--- src/rtl/intra4x4_pred_mode_ctrl_pkg.sv ---
// Shared definitions for the Intra4x4 prediction-mode controller.
// Holds default widths, the DC mode constant, the FSM state type and the
// (x, y) -> luma4x4BlkIdx helper.
package intra4x4_pred_mode_ctrl_pkg;

  localparam int unsigned DefMbXBits = 7;
  localparam int unsigned DefMbYBits = 7;
  localparam int unsigned DefMaxMbX  = 120;

  localparam logic [3:0]  Intra4x4Dc = 4'd2;
  localparam logic [63:0] AllDc      = {16{Intra4x4Dc}};

  typedef enum logic [1:0] {
    StIdle,
    StRdUp,
    StRun,
    StCommit
  } state_e;

  // Block index from 4x4 position inside the MB: idx = {y[1], x[1], y[0], x[0]}.
  function automatic logic [3:0] blk_idx(input logic [1:0] bx, input logic [1:0] by);
    return {by[1], bx[1], by[0], bx[0]};
  endfunction

endpackage

--- src/rtl/intra4x4_pred_mode_ctrl_if.sv ---
// Parser/controller bus for the Intra4x4 prediction-mode controller.
// master: slice-data parser side (drives MB start and block syntax elements).
// slave : controller side (drives handshake, decoded modes and MB status).
interface intra4x4_pred_mode_ctrl_if #(
  parameter int unsigned MbXBits = 7,
  parameter int unsigned MbYBits = 7
);
  logic               mb_start_in;
  logic [MbXBits-1:0] mb_x_in;
  logic [MbYBits-1:0] mb_y_in;
  logic               mb_is_i4x4_in;
  logic               blk_valid_in;
  logic               prev_intra4x4_pred_mode_in;
  logic [2:0]         rem_intra4x4_pred_mode_in;
  logic               blk_ready_out;
  logic               busy_out;
  logic               mode_valid_out;
  logic [3:0]         mode_out;
  logic [3:0]         mode_blk_idx_out;
  logic [63:0]        cur_modes_out;
  logic               mb_done_out;

  modport master (
    output mb_start_in, mb_x_in, mb_y_in, mb_is_i4x4_in, blk_valid_in,
           prev_intra4x4_pred_mode_in, rem_intra4x4_pred_mode_in,
    input  blk_ready_out, busy_out, mode_valid_out, mode_out, mode_blk_idx_out,
           cur_modes_out, mb_done_out
  );

  modport slave (
    input  mb_start_in, mb_x_in, mb_y_in, mb_is_i4x4_in, blk_valid_in,
           prev_intra4x4_pred_mode_in, rem_intra4x4_pred_mode_in,
    output blk_ready_out, busy_out, mode_valid_out, mode_out, mode_blk_idx_out,
           cur_modes_out, mb_done_out
  );
endinterface

--- src/rtl/intra4x4_mode_line_buf.sv ---
// Up-row mode line buffer: one 16-bit entry (bottom-row modes, nibble x) per
// MB column. Single port, synchronous read, contents are not reset.
module intra4x4_mode_line_buf #(
  parameter int unsigned Depth    = 120,
  parameter int unsigned AddrBits = 7
) (
  input  logic                clk_i,
  input  logic                we_i,
  input  logic [AddrBits-1:0] addr_i,
  input  logic [15:0]         wdata_i,
  output logic [15:0]         rdata_o
);
  logic [15:0] mem_q [Depth];
  logic [15:0] rdata_q;

  always_ff @(posedge clk_i) begin
    if (we_i) mem_q[addr_i] <= wdata_i;
    rdata_q <= mem_q[addr_i];
  end

  assign rdata_o = rdata_q;
endmodule

--- src/rtl/intra4x4_pred_mode_decoding.sv ---
// Combinational Intra4x4PredMode derivation for one 4x4 block.
// Inputs: MB position, block index, up-MB bottom row, left-MB right column,
// current-MB modes, prev flag and rem. Output: decoded mode 0..8.
module intra4x4_pred_mode_decoding
  import intra4x4_pred_mode_ctrl_pkg::*;
#(
  parameter int unsigned MbXBits = DefMbXBits,
  parameter int unsigned MbYBits = DefMbYBits
) (
  input  logic [MbXBits-1:0] mb_x_i,
  input  logic [MbYBits-1:0] mb_y_i,
  input  logic [3:0]         blk_idx_i,
  input  logic [15:0]        up_modes_i,   // nibble x = up MB bottom row
  input  logic [15:0]        left_modes_i, // nibble y = left MB right column
  input  logic [63:0]        cur_modes_i,
  input  logic               prev_flag_i,
  input  logic [2:0]         rem_mode_i,
  output logic [3:0]         mode_o
);
  logic [1:0] bx, by;
  logic       avail_a, avail_b;
  logic [3:0] mode_a, mode_b, pred, rem_ext;

  assign bx = {blk_idx_i[2], blk_idx_i[0]};
  assign by = {blk_idx_i[3], blk_idx_i[1]};

  always_comb begin
    avail_a = 1'b1;
    mode_a  = Intra4x4Dc;
    if (bx != 2'd0) begin
      mode_a = cur_modes_i[{blk_idx(bx - 2'd1, by), 2'b00} +: 4];
    end else if (mb_x_i == '0) begin
      avail_a = 1'b0;
    end else begin
      mode_a = left_modes_i[{by, 2'b00} +: 4];
    end

    avail_b = 1'b1;
    mode_b  = Intra4x4Dc;
    if (by != 2'd0) begin
      mode_b = cur_modes_i[{blk_idx(bx, by - 2'd1), 2'b00} +: 4];
    end else if (mb_y_i == '0) begin
      avail_b = 1'b0;
    end else begin
      mode_b = up_modes_i[{bx, 2'b00} +: 4];
    end

    pred    = (avail_a && avail_b) ? ((mode_a < mode_b) ? mode_a : mode_b) : Intra4x4Dc;
    rem_ext = {1'b0, rem_mode_i};
    if (prev_flag_i)        mode_o = pred;
    else if (rem_ext < pred) mode_o = rem_ext;
    else                     mode_o = rem_ext + 4'd1;
  end
endmodule

--- src/rtl/intra4x4_pred_mode_ctrl.sv ---
// Intra4x4 prediction-mode sequencer. Accepts prev/rem per 4x4 block in
// luma4x4BlkIdx order, derives each mode from the current MB, the left MB's
// right column and the up MB's bottom row (line buffer), emits decoded modes
// and commits neighbour context at MB end.
// Ports: clk, rst (async, active-high), bus (slave side of the parser bus).
module intra4x4_pred_mode_ctrl
  import intra4x4_pred_mode_ctrl_pkg::*;
#(
  parameter int unsigned MbXBits = DefMbXBits,
  parameter int unsigned MbYBits = DefMbYBits,
  parameter int unsigned MaxMbX  = DefMaxMbX
) (
  input logic                    clk,
  input logic                    rst,
  intra4x4_pred_mode_ctrl_if.slave bus
);
  state_e             state_q, state_d;
  logic [3:0]         cnt_q, cnt_d;
  logic [MbXBits-1:0] x_q, x_d;
  logic [MbYBits-1:0] y_q, y_d;
  logic               i4_q, i4_d;
  logic [15:0]        up_q, up_d, left_q, left_d;
  logic [63:0]        cur_q, cur_d;
  logic [3:0]         mode_q, mode_d, idx_q, idx_d;
  logic               mv_q, mv_d, done_q, done_d;

  logic               busy, ready, accept, lb_we;
  logic [MbXBits-1:0] lb_addr;
  logic [15:0]        lb_rdata, lb_wdata;
  logic [3:0]         dec_mode;

  // State register
  always_ff @(posedge clk or posedge rst) begin
    if (rst) state_q <= StIdle;
    else     state_q <= state_d;
  end

  // Next state
  always_comb begin
    state_d = state_q;
    unique case (state_q)
      StIdle:   if (bus.mb_start_in) state_d = StRdUp;
      StRdUp:   state_d = i4_q ? StRun : StCommit;
      StRun:    if (accept && cnt_q == 4'd15) state_d = StCommit;
      StCommit: state_d = StIdle;
      default:  state_d = StIdle;
    endcase
  end

  // FSM-decoded outputs
  always_comb begin
    busy    = (state_q != StIdle);
    ready   = (state_q == StRun);
    lb_we   = (state_q == StCommit);
    // In IDLE the address follows the input so the read lands as we enter RD_UP.
    lb_addr = (state_q == StIdle) ? bus.mb_x_in : x_q;
  end

  assign accept   = ready & bus.blk_valid_in;
  assign lb_wdata = {cur_q[63:60], cur_q[59:56], cur_q[47:44], cur_q[43:40]};

  // Datapath next state
  always_comb begin
    x_d    = x_q;
    y_d    = y_q;
    i4_d   = i4_q;
    up_d   = up_q;
    left_d = left_q;
    cur_d  = cur_q;
    cnt_d  = cnt_q;
    mode_d = mode_q;
    idx_d  = idx_q;
    mv_d   = accept;
    done_d = (state_q == StCommit);
    unique case (state_q)
      StIdle: begin
        if (bus.mb_start_in) begin
          x_d  = bus.mb_x_in;
          y_d  = bus.mb_y_in;
          i4_d = bus.mb_is_i4x4_in;
        end
      end
      StRdUp: begin
        up_d  = lb_rdata;
        cnt_d = 4'd0;
        if (!i4_q) cur_d = AllDc;
      end
      StRun: begin
        if (accept) begin
          cur_d[{cnt_q, 2'b00} +: 4] = dec_mode;
          mode_d = dec_mode;
          idx_d  = cnt_q;
          cnt_d  = cnt_q + 4'd1;
        end
      end
      StCommit: left_d = {cur_q[63:60], cur_q[55:52], cur_q[31:28], cur_q[23:20]};
      default: ;
    endcase
  end

  always_ff @(posedge clk or posedge rst) begin
    if (rst) begin
      x_q    <= '0;
      y_q    <= '0;
      i4_q   <= 1'b0;
      up_q   <= '0;
      left_q <= {4{Intra4x4Dc}};
      cur_q  <= AllDc;
      cnt_q  <= 4'd0;
      mode_q <= 4'd0;
      idx_q  <= 4'd0;
      mv_q   <= 1'b0;
      done_q <= 1'b0;
    end else begin
      x_q    <= x_d;
      y_q    <= y_d;
      i4_q   <= i4_d;
      up_q   <= up_d;
      left_q <= left_d;
      cur_q  <= cur_d;
      cnt_q  <= cnt_d;
      mode_q <= mode_d;
      idx_q  <= idx_d;
      mv_q   <= mv_d;
      done_q <= done_d;
    end
  end

  intra4x4_pred_mode_decoding #(
    .MbXBits(MbXBits),
    .MbYBits(MbYBits)
  ) u_dec (
    .mb_x_i      (x_q),
    .mb_y_i      (y_q),
    .blk_idx_i   (cnt_q),
    .up_modes_i  (up_q),
    .left_modes_i(left_q),
    .cur_modes_i (cur_q),
    .prev_flag_i (bus.prev_intra4x4_pred_mode_in),
    .rem_mode_i  (bus.rem_intra4x4_pred_mode_in),
    .mode_o      (dec_mode)
  );

  intra4x4_mode_line_buf #(
    .Depth   (MaxMbX),
    .AddrBits(MbXBits)
  ) u_line_buf (
    .clk_i  (clk),
    .we_i   (lb_we),
    .addr_i (lb_addr),
    .wdata_i(lb_wdata),
    .rdata_o(lb_rdata)
  );

  assign bus.busy_out         = busy;
  assign bus.blk_ready_out    = ready;
  assign bus.mode_valid_out   = mv_q;
  assign bus.mode_out         = mode_q;
  assign bus.mode_blk_idx_out = idx_q;
  assign bus.cur_modes_out    = cur_q;
  assign bus.mb_done_out      = done_q;
endmodule
--- src/flat_wrapper.sv ---
// flat-port wrapper written by rule: the top's interface ports become plain ports
module intra4x4_pred_mode_ctrl_flat import intra4x4_pred_mode_ctrl_pkg::*;
#(
  parameter int unsigned MbXBits = DefMbXBits,
  parameter int unsigned MbYBits = DefMbYBits,
  parameter int unsigned MaxMbX  = DefMaxMbX
)
  (clk, rst, bus_mb_start_in, bus_mb_x_in, bus_mb_y_in, bus_mb_is_i4x4_in, bus_blk_valid_in, bus_prev_intra4x4_pred_mode_in, bus_rem_intra4x4_pred_mode_in, bus_blk_ready_out, bus_busy_out, bus_mode_valid_out, bus_mode_out, bus_mode_blk_idx_out, bus_cur_modes_out, bus_mb_done_out);
  intra4x4_pred_mode_ctrl_if #(.MbXBits(MbXBits), .MbYBits(MbYBits)) bus_i ();
  input logic clk;
  input logic rst;
  input wire logic [$bits(bus_i.mb_start_in)-1:0] bus_mb_start_in;
  input wire logic [$bits(bus_i.mb_x_in)-1:0] bus_mb_x_in;
  input wire logic [$bits(bus_i.mb_y_in)-1:0] bus_mb_y_in;
  input wire logic [$bits(bus_i.mb_is_i4x4_in)-1:0] bus_mb_is_i4x4_in;
  input wire logic [$bits(bus_i.blk_valid_in)-1:0] bus_blk_valid_in;
  input wire logic [$bits(bus_i.prev_intra4x4_pred_mode_in)-1:0] bus_prev_intra4x4_pred_mode_in;
  input wire logic [$bits(bus_i.rem_intra4x4_pred_mode_in)-1:0] bus_rem_intra4x4_pred_mode_in;
  output wire logic [$bits(bus_i.blk_ready_out)-1:0] bus_blk_ready_out;
  output wire logic [$bits(bus_i.busy_out)-1:0] bus_busy_out;
  output wire logic [$bits(bus_i.mode_valid_out)-1:0] bus_mode_valid_out;
  output wire logic [$bits(bus_i.mode_out)-1:0] bus_mode_out;
  output wire logic [$bits(bus_i.mode_blk_idx_out)-1:0] bus_mode_blk_idx_out;
  output wire logic [$bits(bus_i.cur_modes_out)-1:0] bus_cur_modes_out;
  output wire logic [$bits(bus_i.mb_done_out)-1:0] bus_mb_done_out;
  assign bus_i.mb_start_in = bus_mb_start_in;
  assign bus_i.mb_x_in = bus_mb_x_in;
  assign bus_i.mb_y_in = bus_mb_y_in;
  assign bus_i.mb_is_i4x4_in = bus_mb_is_i4x4_in;
  assign bus_i.blk_valid_in = bus_blk_valid_in;
  assign bus_i.prev_intra4x4_pred_mode_in = bus_prev_intra4x4_pred_mode_in;
  assign bus_i.rem_intra4x4_pred_mode_in = bus_rem_intra4x4_pred_mode_in;
  assign bus_blk_ready_out = bus_i.blk_ready_out;
  assign bus_busy_out = bus_i.busy_out;
  assign bus_mode_valid_out = bus_i.mode_valid_out;
  assign bus_mode_out = bus_i.mode_out;
  assign bus_mode_blk_idx_out = bus_i.mode_blk_idx_out;
  assign bus_cur_modes_out = bus_i.cur_modes_out;
  assign bus_mb_done_out = bus_i.mb_done_out;
  intra4x4_pred_mode_ctrl #(.MbXBits(MbXBits), .MbYBits(MbYBits), .MaxMbX(MaxMbX)) u_core (.clk(clk), .rst(rst), .bus(bus_i));
endmodule
--- config.mk ---
export PLATFORM = ihp-sg13g2
export DESIGN_NAME = intra4x4_pred_mode_ctrl_flat
export DESIGN_NICKNAME = d
export VERILOG_FILES = /design/src/rtl/intra4x4_pred_mode_ctrl_pkg.sv /design/src/rtl/intra4x4_pred_mode_ctrl_if.sv /design/src/rtl/intra4x4_mode_line_buf.sv /design/src/rtl/intra4x4_pred_mode_decoding.sv /design/src/rtl/intra4x4_pred_mode_ctrl.sv /design/src/flat_wrapper.sv
export SDC_FILE = /design/constraint.sdc
export NUM_CORES = 2
export LEC_CHECK = 0
export ABC_AREA = 1
export ABC_CLOCK_PERIOD_IN_PS = 2700
export BUFFER_PORTS_ARGS = -buffer_cell sg13g2_buf_4
export CORE_MARGIN = 35
export CORE_UTILIZATION = 57
export CTS_BUF_LIST = sg13g2_buf_4 sg13g2_buf_8
export DETAILED_ROUTE_END_ITERATION = 12
export PLACE_DENSITY_LB_ADDON = 0.15
export SLEW_MARGIN = 20
export SYNTH_ARGS = -nofsm -noshare
export SYNTH_HDL_FRONTEND = slang
export SYNTH_SLANG_ARGS = --single-unit
--- constraint.sdc ---
create_clock -name clk -period 2.7 [get_ports clk]
set_input_delay 0.27 -clock clk [delete_from_list [all_inputs] [get_ports clk]]
set_output_delay 0.27 -clock clk [all_outputs]
set_load 0.02 [all_outputs]
==> impl_metrics.tcl <==
set metrics [dict create \
    relSlewSlack 0.686 \
    fillers 13900 \
    start_util 0.574 \
    row_count 142 \
    crit_path_end_kind "register" \
    finalNetCount 12700 \
    critPathSlowestCell "dfrbpq_2" \
    dieArea_um2 372000 \
    startpoint_type "register" \
    overflow 0 \
    fp.dieH_um 610 \
    port_buffers 98 \
    setup_slack_ps -35.3 \
    core_um2 290000 \
    vdd_ir_drop_max_uv 17500 \
    syn-cell-area_um2 166000 \
    grt_max_degree 17 \
    drt_iter0_markers 6499 \
    cts_tree "done" \
    post-route-period-util 1.01 \
    tightest_slew_ps 786 \
    drt_first_pass_iters 7 \
    wire_per_inst_um 34.1 \
    hold_path.class "in2async" \
    ys_warn_count 1 \
    powerDensity_nw_per_um2 414 \
    cts.sinks 2063 \
    crit_type "reg2reg" \
    taps 0 \
    utilization 0.680 \
    critPathRequiredTime_ps 3060 \
    syn2layout_area_growth_pct 18.5 \
    path_max_fanout 8 \
    leakagePower_uw 6.82 \
    numCtsBuffers 339 \
    wirelength_um 431000 \
    drive_gt1_frac 0.0863 \
    synth_area_leaders "dfrbpq_1 (61%), o21ai_1 (11%), nand2_1 (10%), a22oi_1 (6.4%), buf_1 (3.1%)" \
    tns_ps -62.8 \
    drv_cap 0 \
    finalInstanceArea_um2 197000 \
    finalClockSkew_ps 21.3 \
    reg2reg_depth 30 \
    cts-root-buf "buf_8" \
    synth_area_per_cell_um2 17.4 \
    drtAntennaViolNets 0 \
    antenna_found_initial 6 \
    synth_area_leader_cell "dfrbpq_1" \
    crit_path_frequent_cell "nand2_2" \
    layout_min_cycle_time_ps 2740 \
    drv_fanout 2 \
    final-setup-viol-count 3 \
    gp_congestion 0.548 \
    synth_flop_cell "dfrbpq_1" \
    outcome "finished with violations" \
    clk_latency_ps 510 \
    synth_seq_cells 2063 \
    reg2reg_from "u_core.cnt_q[0]" \
    violations "fanout limit, setup timing" \
    synthDominantCellAreaShare 0.608 \
    crit_start "u_core.cnt_q[0]" \
    clk_pin_slew_ps 30 \
    ios 99 \
    place_area_um2 188000 \
    final_max_slew_viol_count 0 \
    route.detailed.drc 0 \
    gr-usage-all-layers 0.143 \
    hpwl_um 333000 \
    ys_seq_area_frac 0.608 \
    synthDistinctLibCells 36 \
    cts_max_level 6 \
    synthCells 9545 \
    slowest_delay_ps 200 \
    first_global_vias 78300 \
    vias 81100 \
    cp.arrival_ps 3100 \
    clk_path_buf_depth 4 \
    die_x_um 610 \
    grt_first_pass_wirelength_um 620000 \
    viasPerCell 6.41 \
    rsz0062_at_grt "true" \
    hold_violations 0 \
    fmax_ghz 0.366 \
]
## sequential cells by signal, summed over array words and instances (netlist names)
signal                       flops
u_core.i4_q                      1
u_core.y_q                       7
u_core.bus.mb_done_out           1
u_core.x_q                       7
u_core.cnt_q                     4
u_core.state_q                   2
u_core.left_q                   16
u_core.bus.mode_valid_out        1
u_core.up_q                     16
u_core.bus.mode_out              4
u_core.u_line_buf.rdata_o       16
u_core.bus.mode_blk_idx_out      4
u_core.bus.cur_modes_out        64
u_core.u_line_buf.mem_q       1920
## per-layer routing
layer / track usage / up-vias / wire, um
Metal1: - / 38800 / -
Metal2: 0.328 / 38400 / 199000
Metal3: 0.238 / 3727 / 195000
Metal4: 0.0133 / 114 / 34600
Metal5: 0.00222 / - / 2750
## path summary, 6_finish.rpt
path | to | slack [ps]
max | u_core.bus.cur_modes_out[20] | -40
min | u_core.bus.cur_modes_out[61] | 170
max reg2reg | u_core.bus.cur_modes_out[20] | -40
min reg2reg | u_core.u_line_buf.mem_q[32][11] | 290
max in group asynchronous | u_core.state_q[1] | 1750
min in group clk | u_core.state_q[0] | 180
## layout make-up
class                           instances  area, um2  share of cell area
Inverter                              163        987             0.00501
Clock inverter                          1       5.44           0.0000277
Clock buffer                          345       8140              0.0413
Timing Repair Buffer                 1840      17000              0.0861
Sequential cell                      2063     101000               0.514
Antenna cell                            1       5.44           0.0000277
Tie cell                             1936      14100              0.0714
Multi-Input combinational cell       6299      55600               0.283
## Yosys cell counts, types with 30 or more instances
cell,count
and2_1,277
buf_2,238
a22oi_1,973
nand4_1,148
buf_1,707
dfrbpq_1,2063
nand3_1,57
nor2_1,169
inv_1,145
nor4_1,30
a21oi_1,195
nor2_2,31
o21ai_1,1997
buf_4,46
nand2_1,2278
## stage by stage
| stage | hold WS, ps | std cells | setup slack (ps) | power [uW] |
|---|---|---|---|---|
| after global routing | 59.7 | 12600 | -171 | 83700 |
| after floorplan | 258 | 11500 | 49.8 | 55400 |
| final | 173 | 12600 | -35.3 | 81500 |
| after global placement | 276 | 12300 | -194 | 63200 |
| after detailed placement | 280 | 12300 | -289 | 63500 |
| after CTS | 17.3 | 12600 | 0.0870 | 80300 |
## critical path, delay by kind of cell (launching register included)
| family | cells | cell delay (ps) |
|---|---|---|
| AND/OR/NAND/NOR | 19 | 1360 |
| XOR/XNOR | 1 | 110 |
| AO/OA/AOI/OAI | 2 | 170 |
| flip-flops | 1 | 200 |
| buffers and inverters | 8 | 740 |
## cell usage in the layout (no fill, tap or decap), drive strengths merged
master,Yosys,final
nand2,2297,2297
buf,1017,2169
dfrbpq,2063,2063
o21ai,1997,1997
tiehi,1,1936
a22oi,973,973
and2,277,277
nor2,200,200
a21oi,199,199
inv,163,164
nand4,148,148
nand3,57,57
nor4,31,31
mux2,27,27
a221oi,24,24
nor2b,23,23
dlygate4sd3,0,16
nor3,15,15
nand2b,13,13
a21o,7,7
and4,5,5
and3,4,4
antennanp,0,1
xnor2,1,1
nand3b,1,1
## what timing repair did
| item | 4_1_cts | 5_1_grt |
|---|---|---|
| pin swaps | 5 | 33 |
| setup endpoints to repair | 11 | 162 |
| hold buffers | 16 | 0 |
| hold endpoints to repair | 16 | 0 |
| setup buffers | 0 | 32 |
| gates resized for setup | 12 | 88 |
## logic make-up after synthesis
kind of cell	after synthesis	synth area share
flip-flops	2063	0.608
AO/OA/AOI/OAI	3200	0.186
XOR/XNOR	1	0.0000874
other	1	0.0000437
buffers and inverters	1182	0.0583
AND/OR/NAND/NOR	3071	0.144
multiplexers	27	0.00295
## where the power goes
part           internal (uW)  switching [uW]
clock network           9430            7840
registers              45600            1250
logic                   5050           12400
total                  60000           21400
Power figures use the tool's default switching activity.
